File: src/rtl/wb_port_arbiter.sv
// wb_port_arbiter: shares the register-file write port between pipeline writeback and a 2-entry long-latency result FIFO
// Ports: clk/rst_n (async active-low); p_* pipeline writeback; l_*/l_ready long-latency offer;
// pipe_stall forces a writeback bubble; rf_* registered write port; lq_count FIFO fill; err_drop sticky drop flag.
module wb_port_arbiter #(
  parameter int MAX_WAIT = 4
) (
  input  logic        clk,
  input  logic        rst_n,
  input  logic        p_valid,
  input  logic [4:0]  p_rd,
  input  logic [31:0] p_data,
  input  logic        l_valid,
  input  logic [4:0]  l_rd,
  input  logic [31:0] l_data,
  output logic        l_ready,
  output logic        pipe_stall,
  output logic        rf_we,
  output logic [4:0]  rf_waddr,
  output logic [31:0] rf_wdata,
  output logic [1:0]  lq_count,
  output logic        err_drop
);
  typedef enum logic [1:0] {G_IDLE, G_P, G_L, G_FORCE} grant_t;
  logic [4:0]  r_rd [2];
  logic [31:0] r_data [2];
  logic        r_wptr, r_rptr, r_err, r_we;
  logic [1:0]  r_count;
  logic [3:0]  r_wait;
  logic [4:0]  r_waddr;
  logic [31:0] r_wdata;
  logic        w_nonempty, w_push, w_pop;
  logic [4:0]  w_rd;
  logic [31:0] w_data;
  grant_t      w_grant;
  assign w_nonempty = r_count != 2'd0;
  assign l_ready    = r_count != 2'd2;
  assign pipe_stall = (r_wait == 4'(MAX_WAIT)) && w_nonempty;
  assign w_push     = l_valid && l_ready;
  always_comb begin
    w_grant = G_IDLE;
    if (pipe_stall) w_grant = G_FORCE;
    else if (p_valid) w_grant = G_P;
    else if (w_nonempty) w_grant = G_L;
  end
  assign w_pop  = (w_grant == G_FORCE) || (w_grant == G_L);
  assign w_rd   = w_pop ? r_rd[r_rptr] : p_rd;
  assign w_data = w_pop ? r_data[r_rptr] : p_data;
  always_ff @(posedge clk) begin
    if (w_push) begin
      r_rd[r_wptr]   <= l_rd;
      r_data[r_wptr] <= l_data;
    end
  end
  always_ff @(posedge clk or negedge rst_n) begin
    if (!rst_n) begin
      r_wptr  <= 1'b0;
      r_rptr  <= 1'b0;
      r_count <= 2'd0;
      r_wait  <= 4'd0;
      r_err   <= 1'b0;
      r_we    <= 1'b0;
      r_waddr <= 5'd0;
      r_wdata <= 32'd0;
    end else begin
      r_wptr  <= r_wptr ^ w_push;
      r_rptr  <= r_rptr ^ w_pop;
      r_count <= r_count + {1'b0, w_push} - {1'b0, w_pop};
      r_wait  <= (w_pop || !w_nonempty) ? 4'd0 : (w_grant == G_P) ? r_wait + 4'd1 : r_wait;
      r_err   <= r_err || ((w_grant == G_FORCE) && p_valid);
      // A grant to x0 still consumes the slot but never writes
      r_we    <= (w_grant != G_IDLE) && (w_rd != 5'd0);
      if (w_grant != G_IDLE) begin
        r_waddr <= w_rd;
        r_wdata <= w_data;
      end
    end
  end
  assign rf_we    = r_we;
  assign rf_waddr = r_waddr;
  assign rf_wdata = r_wdata;
  assign lq_count = r_count;
  assign err_drop = r_err;
endmodule

File: config.mk
export PLATFORM = asap7
export DESIGN_NAME = wb_port_arbiter
export DESIGN_NICKNAME = d
export VERILOG_FILES = /design/src/rtl/wb_port_arbiter.sv
export SDC_FILE = /design/constraint.sdc
export NUM_CORES = 1
export LEC_CHECK = 0
export BUFFER_PORTS_ARGS = -buffer_cell BUFx2_ASAP7_75t_R
export CAP_MARGIN = 20
export CORE_MARGIN = 1
export CORE_UTILIZATION = 55
export CORNER = BC
export CTS_CLUSTER_DIAMETER = 30
export CTS_CLUSTER_SIZE = 24
export DETAILED_ROUTE_END_ITERATION = 12
export GPL_TIMING_DRIVEN = 0
export PLACE_DENSITY = 0.8
export SLEW_MARGIN = 15
export SYNTH_ARGS = -nofsm -noshare
export SYNTH_HDL_FRONTEND = slang
export SYNTH_SLANG_ARGS = --single-unit
File: constraint.sdc
# times in ps, capacitances in fF
create_clock -name clk -period 240 [get_ports clk]
set_clock_uncertainty 5 [all_clocks]
set_input_delay 0 -clock clk [delete_from_list [all_inputs] [get_ports clk]]
set_output_delay 0 -clock clk [all_outputs]
set_load 1 [all_outputs]
---- Yosys cells after proc, flatten, opt, wreduce, memory -nomap -nowiden ----
Memories as Yosys holds them, arrays and structs flattened.
Cells that the tools add are included.
cells by class
  mux-type cells .......................... 9
  reductions and logical operators ........ 12
  $add $sub $neg .......................... 3
  bitwise operators ....................... 2
  eq/ne operators ......................... 5
operators with widths
  kind                   count
  $mux W32               1
  $mux W4                2
  $mux W2                3
  $reduce_bool A2 Y1     3
  $mux W5                1
  $reduce_bool A5 Y1     1
  $add A4 B1 Y4 const B  1
  $eq A2 B2 Y1 const B   2
  $eq A4 B3 Y1 const B   1
  $logic_and A1 B1 Y1    4
  $logic_or A1 B1 Y1     3
  $add A2 B1 Y2          1
  $eq A2 B1 Y1 const B   1
  $mux W1                2
  $ne A2 B2 Y1 const B   1
  $sub A2 B1 Y2          1
  $xor A1 B1 Y1          2
  $logic_not A1 Y1       1
word-level totals
  register bits after elaboration ......... 47
  bits in writable memories ............... 74
  memories kept ........................... 2
memory list
  memory  depth  bits a word  read ports  clocked after memory_dff  write ports  RTL line  RTL
  r_data  2      32           1           0                         1            25        logic [31:0] r_data [2];
  r_rd    2      5            1           0                         1            24        logic [4:0] r_rd [2];

---- Longest topological paths before layout ----
Gate-level depths: netlist of the first run.
  depth in word-level cells ............... 9
  gate-level depth with buffers ........... 7
  depth with buffers taken out ............ 5

---- Least setup slack after synthesis of the first run ----
No wires, ideal clock.
  kind .................................... register -> register
  start point ............................. register r_count[0], in the netlist lq_count[0]
  end point ............................... register r_waddr[0], in the netlist rf_waddr[0]
  stages on the path, launching flop included .. 7
  path buffers ............................ 1
  slack ................................... 31.7 ps
  arrival time ............................ 188.1 ps
  cell sequence ........................... DFFASRHQNx1 -> AND2x4 -> OR4x2 -> BUFx3 -> AO21x1 -> OA211x2 -> AOI21x1
on the way
  longest elaborated chain between the ends .. 7
ends and longest elaborated chain
  element                   RTL line  RTL
  start: declaration        27        logic [1:0] r_count;
  start signal: assignment  67        r_count <= r_count + {1'b0, w_push} - {1'b0, w_pop};
  $reduce_bool A2 Y1 *      35        assign w_nonempty = r_count != 2'd0;
  $mux W2                   43        else if (w_nonempty) w_grant = G_L;
  $mux W2                   42        else if (p_valid) w_grant = G_P;
  $mux W2 *                 41        if (pipe_stall) w_grant = G_FORCE;
  $eq A2 B2 Y1              45        assign w_pop = (w_grant == G_FORCE) || (w_grant == G_L);
  $logic_or A1 B1 Y1        45
  $mux W5                   46        assign w_rd = w_pop ? r_rd[r_rptr] : p_rd;
  end signal: assignment    73        r_waddr <= w_rd;
  end: declaration          29        logic [4:0] r_waddr;
Mark *: on every way between the ends. The rest lies on a longest branch, timed or not.
A chain may end at the register's enable or synchronous reset.

---- Final worst setup path of the first run ----
  start point ............................. register r_count[1], in the netlist lq_count[1]
  end point ............................... register r_wdata[5], in the netlist rf_wdata[5]
on the way
  longest elaborated chain between the ends .. 7
ends and longest elaborated chain
  element                 RTL line  RTL
  $reduce_bool A2 Y1 *    35
  $mux W2                 43
  $mux W2                 42
  $mux W2 *               41
  $eq A2 B2 Y1            45
  $logic_or A1 B1 Y1      45
  $mux W32                47        assign w_data = w_pop ? r_data[r_rptr] : p_data;
  end signal: assignment  74        r_wdata <= w_data;
  end: declaration        30        logic [31:0] r_wdata;
Marked as above.

==> results of run 1 <==
-- critical path, stage by stage (launching register included) --
cell and delay (ps):
DFFASRHQNx1 44, BUFx3 20, AO21x1 25, BUFx2 28, BUFx2 28, AND3x1 20
BUFx2 14, AOI211x1 9, AOI21x1 12, BUFx2 14
-- power by group through the flow --
stage                     Clock (mW)  Combinational [mW]  Sequential [mW]
after global routing           0.986                2.46             1.78
after detailed placement           0                1.92             1.77
after CTS                      0.955                2.11             1.74
after global placement             0                1.89             1.76
after floorplan                    0                1.57             1.74
final                          0.962                2.36             1.76
-- flip-flops by register name, indices dropped and copies added (netlist names), 2 cells and up --
register	flops
lq_count	2
r_data	64
r_rd	10
r_wait	4
rf_waddr	5
rf_wdata	32
-- cells in the final DEF, fill, tap and decap left out, types with 2 or more instances in the layout --
master       instances
BUFx2              537
AO21x1              81
NOR2x1              75
DFFHQNx1            74
INVx1               48
DFFASRHQNx1         47
TIEHIx1             47
AOI21x1             39
AND3x1              38
OAI21x1             33
AOI211x1            33
OR2x2               32
BUFx10              16
BUFx3               12
AND2x2               9
NAND2x1              5
XNOR2x2              5
BUFx12               4
OA21x2               3
OA211x2              3
INVx3                3
BUFx8                3
AND4x1               2
BUFx6f               2
OR5x1                2
AO221x1              2
BUFx4                2
-- cells by family (layout without fill, tap and decap cells) --
logic type	Yosys count	count (layout)	share of synthesized area [%]
AND/OR/NAND/NOR	167	167	17.88
buffers and inverters	91	629	6.676
flip-flops	121	121	47.47
other	1	47	0.05271
AO/OA/AOI/OAI	194	194	26.76
XOR/XNOR	6	6	1.160
-- worst min path at each step --
| stage | end | slack (ps) | depth (start not counted) |
|---|---|---|---|
| final | rf_we$_DFF_PN0_ | 2 | 5 |
| after global routing | rf_we$_DFF_PN0_ | -0.06 | 5 |
| after CTS | r_data[1][10]$_DFFE_PP_ | -50 | 2 |
| after detailed placement | r_data[1][22]$_DFFE_PP_ | 12 | 2 |
| after global placement | r_data[0][17]$_DFFE_PP_ | 11 | 2 |
| after floorplan | err_drop$_DFF_PN0_ | -22 | 0 |
-- routing by layer --
layer	global-route usage, %	vias to the layer above	wire length (um)
M1	-	3039	-
M3	24.78	627	1333
M6	0	0	0
M5	4.305	0	101
M7	0	-	0
M4	3.270	102	245
M2	25.55	4224	751
-- area by class of cell --
type	instances	share of cell area, %
Buffer	43	2.629
Clock buffer	28	4.229
Clock inverter	4	0.2014
Inverter	48	1.622
Multi-Input combinational cell	367	29.17
Sequential cell	121	30.23
Tap cell	90	2.014
Tie cell	47	1.578
Timing Repair Buffer	506	28.33
-- what timing repair did --
item	in CTS	in global routing
hold buffers	177	207
setup buffers	2	0
resized for setup	0	0
endpoints found under the hold margin	168	108
endpoints found under the setup margin	1	0
==> impl_metrics.json, run 1 <==
{
  "status": "complete, no violations",
  "final_cell_area_um2": 130.3,
  "grt_first_pass_wirelength_mm": 3.143,
  "synthTopCellsByCount": "AO21x1 (81), NOR2x1 (75), DFFHQNx1 (74)",
  "grt_max_degree": 48,
  "critPathLaunchType": "register",
  "timing.fmax_mhz": 4252,
  "dp.cells": 836,
  "relSlewSlack_pct": 49.31,
  "worstRegToRegCells": 9,
  "maxCapViolCount": 0,
  "setup_viol_count_final": 0,
  "instances_no_fill": 1254,
  "grt_pass1_vias": 6575,
  "placementRows": 45,
  "final_util_pct": 87.89,
  "hold_start": "p_rd[2]",
  "ant_nets": 0,
  "fin_crit_ps": 235.2,
  "fp.dieW_um": 14.28,
  "finalHoldWorstSlack_ps": 2.157,
  "critPathKind": "register to register",
  "regArea_um2": 39.40,
  "clkSlewWorstSetupHoldPaths_ps": 11,
  "cts_max_path_buffers": 2,
  "wirelength_mm": 2.431,
  "r2r-start": "lq_count[1]$_DFF_PN0_",
  "arrival_ps": 277,
  "die_y_um": 14.28,
  "yosys_warnings": 1,
  "ir_drop_v": 0.01149,
  "ys_async_sr_fraction_pct": 38.84,
  "yosys.area.top_type": "DFFHQNx1",
  "drt_first_pass_iters": 4,
  "multi_input_area_um2": 38.01,
  "synth-seq-cells": 121,
  "syn_area_um2": 82.99,
  "drive_gt1_share_pct": 54.73,
  "end_kind": "register",
  "nNetsFinal": 1229,
  "vias_per_cell": 6.373,
  "rrSetupSlack_ps": 5,
  "synthTopCellsByArea": "DFFHQNx1 (26%), DFFASRHQNx1 (21%), AO21x1 (8.5%)",
  "h-tree-depth": 4,
  "startpoint": "lq_count[1]$_DFF_PN0_",
  "root_buffer": "BUFx4",
  "power_switching_share_pct": 35.30,
  "core-area_um2": 148.3,
  "grt_overflow": 0,
  "tightest_slew_ps": 162.2,
  "avgSynthCellArea_um2": 0.1431,
  "synth_ff_type": "DFFHQNx1",
  "nFillCells": 497,
  "initial_utilization_pct": 55.97,
  "wl_per_cell_um": 1.939,
  "yosysMostFrequentCell": "AO21x1",
  "seq_area_frac_synth_pct": 47.47,
  "cts_sinks": 121,
  "crit_path_max_fanout": 10,
  "io_pins": 121,
  "p_seq_share_pct": 34.6,
  "p_sw_mw": 1.794,
  "gr-usage-all-layers_pct": 11.90,
  "cts_tree": "done",
  "p_leak_nw": 70.20,
  "dpl_cell_area_um2": 96.37,
  "p_int_mw": 3.288,
  "clk_latency_ps": 61,
  "first_iter_violations": 141,
  "drv_slew": 0,
  "clkPwrFrac_pct": 18.9,
  "power_frac_comb_pct": 46.5,
  "powerDensity_mw_per_mm2": 38990,
  "cts_buffers": 17,
  "routabilityCongestion": 0.5452,
  "timing.rr.end": "rf_wdata[5]$_DFFE_PN0P_",
  "netlist_instances": 580,
  "finalPower_mw": 5.082,
  "synth_top_area_share_pct": 26.00,
  "diodes": 0,
  "drc_errors": 0,
  "cp.required_ps": 282,
  "post_synth_num_cell_types": 28,
  "post-place-ws_ps": 14.07,
  "tns_ps": 0,
  "hp-class": "input port to register",
  "crit_path_end": "rf_wdata[5]$_DFFE_PN0P_",
  "area_growth_syn_to_layout_pct": 57.03,
  "dp_hpwl_mm": 1.234,
  "vias": 7992,
  "period_share_pct": 97.98,
  "finalHoldViolCount": 0,
  "timing.final.ws_setup_ps": 4.839,
  "die_area_um2": 204.0,
  "io_buffer_count": 120
}
No activity file was read; power rests on OpenSTA's default activity.
==> run 2, diff against run 1 <==
--- a/config.mk
+++ b/config.mk
@@ -8,13 +8,13 @@
 export BUFFER_PORTS_ARGS = -buffer_cell BUFx2_ASAP7_75t_R
 export CAP_MARGIN = 20
 export CORE_MARGIN = 1
-export CORE_UTILIZATION = 55
+export CORE_UTILIZATION = 61
 export CORNER = BC
 export CTS_CLUSTER_DIAMETER = 30
 export CTS_CLUSTER_SIZE = 24
 export DETAILED_ROUTE_END_ITERATION = 12
 export GPL_TIMING_DRIVEN = 0
-export PLACE_DENSITY = 0.8
+export PLACE_DENSITY = 0.87
 export SLEW_MARGIN = 15
 export SYNTH_ARGS = -nofsm -noshare
 export SYNTH_HDL_FRONTEND = slang
==> constraint.sdc (replaced) <==
# times in ps, capacitances in fF
create_clock -name clk -period 280 [get_ports clk]
set_clock_uncertainty 5 [all_clocks]
set_input_delay 0 -clock clk [delete_from_list [all_inputs] [get_ports clk]]
set_output_delay 0 -clock clk [all_outputs]
set_load 1 [all_outputs]
==> run 2 against run 1 <==
Effect of this change:
- synthesized cell count did not move
- area after synthesis did not move
- the run now fails in global routing
==> impl_metrics.json, run 2 <==
{
  "status": "stopped before the end",
  "lastStage": "global routing",
  "error": "[ERROR DPL-0033] detailed placement checks failed during check placement.",
  "yosys_warnings": 1,
  "io_pins": 121,
  "cts_buffers": 17,
  "routabilityCongestion": 0.5485,
  "seq_area_frac_synth_pct": 47.47,
  "die_y_um": 13.66,
  "fp.dieW_um": 13.66,
  "placementRows": 42,
  "avgSynthCellArea_um2": 0.1431,
  "hold_buffers": 174,
  "synthTopCellsByArea": "DFFHQNx1 (26%), DFFASRHQNx1 (21%), AO21x1 (8.5%)",
  "root_buffer": "BUFx4",
  "synth-seq-cells": 121,
  "synth_ff_type": "DFFHQNx1",
  "grt_max_degree": 48,
  "cts_max_path_buffers": 2,
  "h-tree-depth": 4,
  "dp_hpwl_mm": 1.206,
  "syn_area_um2": 82.99,
  "synthTopCellsByCount": "AO21x1 (81), NOR2x1 (75), DFFHQNx1 (74)",
  "io_buffer_count": 120,
  "netlist_instances": 580,
  "initial_utilization_pct": 63.03,
  "synth_top_area_share_pct": 26.00,
  "yosys.area.top_type": "DFFHQNx1",
  "cts_sinks": 121,
  "ys_async_sr_fraction_pct": 38.84,
  "postCtsSetupBuffers": 0,
  "post_synth_num_cell_types": 28,
  "cts_resized": 0,
  "yosysMostFrequentCell": "AO21x1"
}
## run 2: cell counts after synthesis
No cell type changed its count.
## run 2: per-stage QoR
stage	utilization (%)	cell area, um^2	setup slack (ps)	hold WS [ps]	std cells
floorplan	-	85.00	71.65	-21.90	626
detailed placement	73.07	96.20	55.08	11.71	830
CTS	86.92	114.4	34.64	-50.87	1036
global placement	73.07	96.20	56.26	11.54	830
## run 2: cells by family after synthesis
group           share of synthesized area, %
xor+xnor                               1.160
simple gates                           17.88
flops                                  47.47
other cells                          0.05271
compound gates                         26.76
buf+inv                                6.676
==> run 3, diff against run 2 <==
--- a/config.mk
+++ b/config.mk
@@ -8,13 +8,11 @@
 export BUFFER_PORTS_ARGS = -buffer_cell BUFx2_ASAP7_75t_R
 export CAP_MARGIN = 20
 export CORE_MARGIN = 1
-export CORE_UTILIZATION = 61
+export CORE_UTILIZATION = 40
 export CORNER = BC
-export CTS_CLUSTER_DIAMETER = 30
-export CTS_CLUSTER_SIZE = 24
 export DETAILED_ROUTE_END_ITERATION = 12
 export GPL_TIMING_DRIVEN = 0
-export PLACE_DENSITY = 0.87
+export PLACE_DENSITY_LB_ADDON = 0.15
 export SLEW_MARGIN = 15
 export SYNTH_ARGS = -nofsm -noshare
 export SYNTH_HDL_FRONTEND = slang
==> run 3 against run 2 <==
Effect of this change:
- the flow now finishes, with violations (negative hold slack)
==> impl_metrics.json, run 3 (synthesis gave the netlist of run 1 again) <==
{
  "cts_buffers": 17,
  "violations": "negative hold slack",
  "cts_tree": "done",
  "io_buffer_count": 120,
  "vias_per_cell": 5.871,
  "hold_buffers": 180,
  "end_kind": "register",
  "io_pins": 121,
  "grt_first_pass_wirelength_mm": 3.225,
  "wl_per_cell_um": 1.690,
  "placementRows": 53,
  "clkSlewWorstSetupHoldPaths_ps": 11,
  "critPathKind": "register to register",
  "arrival_ps": 298,
  "p_leak_nw": 69.55,
  "nFillCells": 1081,
  "ant_nets": 0,
  "nNetsFinal": 1227,
  "tns_ps": 0,
  "crit_slowest_cell": "DFFASRHQNx1",
  "final_common_cell": "BUFx2",
  "crit_path_end": "rf_wdata[18]$_DFFE_PN0P_",
  "grt_pass1_vias": 6752,
  "initial_utilization_pct": 40.37,
  "die_y_um": 16.40,
  "h-tree-depth": 4,
  "dp_hpwl_mm": 1.335,
  "first_iter_violations": 123,
  "status": "finished, violations left",
  "grt_max_degree": 48,
  "period_share_pct": 89.37,
  "critPathTopFamily": "simple AND/OR/NAND/NOR gates",
  "cp_cell_sequence": "AND2x4, OR4x2, BUFx3, BUFx3, AND3x1, BUFx2, AOI211x1, BUFx2, AOI21x1",
  "cts_resized": 0,
  "critPathBufInv": 4,
  "vias": 7444,
  "area_growth_syn_to_layout_pct": 56.76,
  "timing.fmax_mhz": 3996,
  "crit_path_max_fanout": 10,
  "core-area_um2": 205.5,
  "final_cell_area_um2": 130.1,
  "r2r-start": "lq_count[0]$_DFF_PN0_",
  "hp-class": "input port to asynchronous set/reset pin",
  "drc_errors": 0,
  "layout_common_cells": "BUFx2 (537), AO21x1 (81), NOR2x1 (75)",
  "die_area_um2": 269.1,
  "root_buffer": "BUFx4",
  "timing.final.ws_setup_ps": 29.75,
  "startpoint": "lq_count[0]$_DFF_PN0_",
  "setup_viol_count_final": 0,
  "rrSetupSlack_ps": 30,
  "relSlewSlack_pct": 44.69,
  "cts_sinks": 121,
  "diodes": 0,
  "fp.dieW_um": 16.40,
  "cpPeakStageDelay_ps": 58,
  "maxCapViolCount": 0,
  "largest_register": "r_data",
  "dpl_cell_area_um2": 96.84,
  "drive_gt1_share_pct": 54.73,
  "grt_overflow": 0,
  "largest_register_ffs": 64,
  "powerDensity_mw_per_mm2": 33060,
  "tightest_slew_ps": 177.0,
  "finalHoldViolCount": 4,
  "rsz0062_at_grt": "no",
  "critPathLaunchType": "register",
  "timing.rr.end": "rf_wdata[18]$_DFFE_PN0P_",
  "worstRegToRegCells": 9,
  "clk_latency_ps": 60,
  "gr-usage-all-layers_pct": 9.440,
  "finalHoldWorstSlack_ps": -2.481,
  "postCtsSetupBuffers": 0,
  "cp.required_ps": 328,
  "crit_cells": 9,
  "drt_first_pass_iters": 5,
  "finalPower_mw": 4.301,
  "ir_drop_v": 0.008569,
  "cts_max_path_buffers": 2,
  "fin_crit_ps": 250.2,
  "drv_slew": 0,
  "post-place-ws_ps": 53.21,
  "routabilityCongestion": 0.5308,
  "wirelength_mm": 2.143
}
-- run 3: power by group --
group,leakage (nW),switching (mW),internal [mW]
Clock,4.79,0.273,0.483
Combinational,47.8,0.949,1.10
Sequential,17.0,0.270,1.23
-- run 3: cell type report --
type / count / area (um^2) / share of cell area (%)
tie: 47 / 2.056 / 1.580
tap: 106 / 3.091 / 2.376
timing repair buffer: 504 / 36.74 / 28.24
inverter: 48 / 2.114 / 1.625
buffer: 43 / 3.426 / 2.634
clock buffer: 27 / 4.899 / 3.766
sequential: 121 / 39.40 / 30.28
clock inverter: 5 / 0.3645 / 0.2802
multi-input combinational: 367 / 38.01 / 29.22
-- run 3: through the flow --
stage	hold slack (ps)	utilization, %	instances
2_1_floorplan	-21.90	-	626
3_3_place_gp	11.64	47.11	852
3_5_place_dp	11.81	47.11	852
4_1_cts	-50.71	56.06	1064
5_1_grt	1.934	63.29	1268
6_report	-2.481	63.29	1268
-- run 3: per-layer routing --
metal  share of wire (%)  wire, um  track usage (%)
M2                    38       810            20.72
M3                    52      1104            19.74
M4                   7.5       161            2.761
M5                   3.1        67            2.742
M6                     0         0                0
M7                     0         0                0
-- run 3: worst min path at each step --
stage	startpoint	to	cells past startpoint	slack [ps]
finish	rst_n	rf_wdata[25]$_DFFE_PN0P_	4	-2
global route	p_data[6]	rf_wdata[6]$_DFFE_PN0P_	8	2
detailed placement	l_data[21]	r_data[0][21]$_DFFE_PP_	2	12
floorplan	rst_n	err_drop$_DFF_PN0_	0	-22
global placement	l_data[6]	r_data[0][6]$_DFFE_PP_	2	12
CTS	l_data[1]	r_data[1][1]$_DFFE_PP_	2	-51
-- run 3: worst reg2reg max path, delay by kind of cell (launching register included) --
| family | cells | stage delay [ps] |
|---|---|---|
| and+or+nand+nor | 3 | 84 |
| AOI/OAI and AO/OA | 2 | 17 |
| buffers and inverters | 4 | 80 |
| DFF | 1 | 58 |
==> run 4, diff against run 3 <==
--- a/config.mk
+++ b/config.mk
@@ -5,12 +5,12 @@
 export SDC_FILE = /design/constraint.sdc
 export NUM_CORES = 1
 export LEC_CHECK = 0
-export BUFFER_PORTS_ARGS = -buffer_cell BUFx2_ASAP7_75t_R
 export CAP_MARGIN = 20
 export CORE_MARGIN = 1
 export CORE_UTILIZATION = 40
 export CORNER = BC
 export DETAILED_ROUTE_END_ITERATION = 12
+export DONT_BUFFER_PORTS = 1
 export GPL_TIMING_DRIVEN = 0
 export PLACE_DENSITY_LB_ADDON = 0.15
 export SLEW_MARGIN = 15
==> run 4 against run 3 <==
Effect of this change:
- register-to-register slack lost 13 ps
- worst setup slack got worse by 13 ps
- sequential power hardly changed
- the flow still finishes with violations (negative hold slack)
- die area stayed put
- power is 0.32% higher
==> impl_metrics.json, run 4 (synthesis gave the netlist of run 1 again) <==
{
  "largest_register": "r_data",
  "area_growth_syn_to_layout_pct": 41.85,
  "drt_first_pass_iters": 2,
  "timing.fmax_mhz": 3802,
  "powerDensity_mw_per_mm2": 36650,
  "final_common_cell": "BUFx2",
  "grt_overflow": 0,
  "top_usage_layer": "M2",
  "layout_common_cells": "BUFx2 (379), AO21x1 (81), NOR2x1 (75)",
  "ant_nets": 0,
  "fin_crit_ps": 263.0,
  "vias_per_cell": 6.109,
  "grt.m2_usage_pct": 20.12,
  "finalHoldViolCount": 118,
  "path_common_cell": "BUFx2",
  "cts_tree": "done",
  "io_buffer_count": 0,
  "arrival_ps": 314,
  "io_pins": 121,
  "crit_slowest_cell": "DFFASRHQNx1",
  "nNetsFinal": 1063,
  "clkSlewWorstSetupHoldPaths_ps": 10,
  "relSlewSlack_pct": 36.48,
  "drc_errors": 0,
  "root_buffer": "BUFx4",
  "violations": "negative hold slack",
  "drv_slew": 0,
  "placementRows": 53,
  "hp-class": "input port to register",
  "wl_per_cell_um": 1.826,
  "h-tree-depth": 4,
  "routabilityCongestion": 0.5306,
  "rsz0062_at_grt": "no",
  "tightest_slew_ps": 203.2,
  "grt_max_degree": 48,
  "r2r-start": "lq_count[0]$_DFF_PN0_",
  "cts_max_path_buffers": 2,
  "largest_register_ffs": 64,
  "period_share_pct": 93.93,
  "p_leak_nw": 61.73,
  "cp.required_ps": 331,
  "fp.dieW_um": 16.40,
  "wirelength_mm": 2.016,
  "first_iter_violations": 130,
  "die_y_um": 16.40,
  "drive_gt1_share_pct": 47.29,
  "diodes": 0,
  "cp_cell_sequence": "AND2x4, OR4x2, BUFx3, BUFx3, AND3x1, BUFx2, AOI211x1, BUFx2, AOI21x1, BUFx2",
  "min_path_cells": 3,
  "m3_usage_pct": 17.19,
  "cts_sinks": 121,
  "worstRegToRegCells": 10,
  "maxCapViolCount": 0,
  "worstHoldEndpoint": "rf_wdata[31]$_DFFE_PN0P_",
  "gr-usage-all-layers_pct": 8.923,
  "timing.rr.end": "rf_wdata[16]$_DFFE_PN0P_",
  "core-area_um2": 205.5,
  "crit_path_max_fanout": 10,
  "cpPeakStageDelay_ps": 58,
  "clk_latency_ps": 60,
  "grt_use_m4_pct": 3.677,
  "grt_first_pass_wirelength_mm": 2.997,
  "critPathKind": "register to register",
  "status": "finished, violations left",
  "instances_no_fill": 1104,
  "vias": 6744,
  "rrSetupSlack_ps": 17,
  "die_area_um2": 269.1,
  "end_kind": "register",
  "finalHoldWorstSlack_ps": -42.64,
  "cts_buffers": 17,
  "grt_pass1_vias": 5894,
  "cts_resized": 0,
  "ir_drop_v": 0.008225,
  "initial_utilization_pct": 40.37,
  "setup_viol_count_final": 0,
  "hold_start": "p_data[31]",
  "critPathLaunchType": "register",
  "dp.cells": 732,
  "dp_hpwl_mm": 1.310,
  "tns_ps": 0
}
-- run 4: area by class of cell --
class,count,area [um^2]
multi-input combinational,367,38.01
timing repair buffer,340,24.79
buffer,43,3.426
tap,106,3.091
clock buffer,31,4.768
clock inverter,1,0.07290
sequential,121,39.40
fill,1170,87.83
inverter,48,2.114
tie,47,2.056
-- run 4: critical path, delay by kind of cell (launching register included) --
kind / cells / cell delay [ps]
AOI/OAI and AO/OA: 2 / 16
buffers and inverters: 5 / 92
DFF: 1 / 58
and+or+nand+nor: 3 / 81
-- run 4: repair_timing --
item,CTS,global route
hold endpoints to repair,168,115
setup buffers,0,0
hold buffers,155,185
-- run 4: routing by layer --
| metal | up-vias | routed length [um] |
|---|---|---|
| M6 | 0 | 0 |
| M2 | 3631 | 793 |
| M5 | 0 | 66 |
| M7 | - | 0 |
| M3 | 326 | 988 |
| M4 | 80 | 168 |
| M1 | 2707 | - |
-- run 4: worst max-delay path by stage --
stage	from	endpoint	slack, ps	cells after the start
2_1_floorplan	lq_count[0]$_DFF_PN0_	rf_waddr[0]$_DFFE_PN0P_	72	6
3_3_place_gp	lq_count[0]$_DFF_PN0_	rf_wdata[25]$_DFFE_PN0P_	54	7
3_5_place_dp	lq_count[0]$_DFF_PN0_	rf_wdata[25]$_DFFE_PN0P_	52	7
4_1_cts	lq_count[0]$_DFF_PN0_	pipe_stall	47	4
5_1_grt	lq_count[0]$_DFF_PN0_	rf_wdata[17]$_DFFE_PN0P_	10	10
6_report	lq_count[0]$_DFF_PN0_	rf_wdata[16]$_DFFE_PN0P_	17	10
-- run 4: power by group --
part	internal, mW	total [mW]	leakage (nW)	switching [mW]
Clock	0.441	0.699	4.27	0.257
Combinational	1.15	2.11	40.5	0.964
Sequential	1.23	1.50	17.0	0.271
-- run 4: metrics by stage --
stage	cell area (um^2)	power (mW)	hold WS (ps)	setup slack, ps	util [%]
2_1_floorplan	85.00	2.835	-21.90	71.65	-
3_3_place_gp	88.09	3.001	-20.85	53.52	42.86
3_5_place_dp	88.09	3.018	-21.11	52.40	42.86
4_1_cts	104.2	3.951	-64.82	46.56	50.71
5_1_grt	117.7	4.472	-44.78	9.584	57.27
6_report	117.7	4.315	-42.64	16.98	57.27
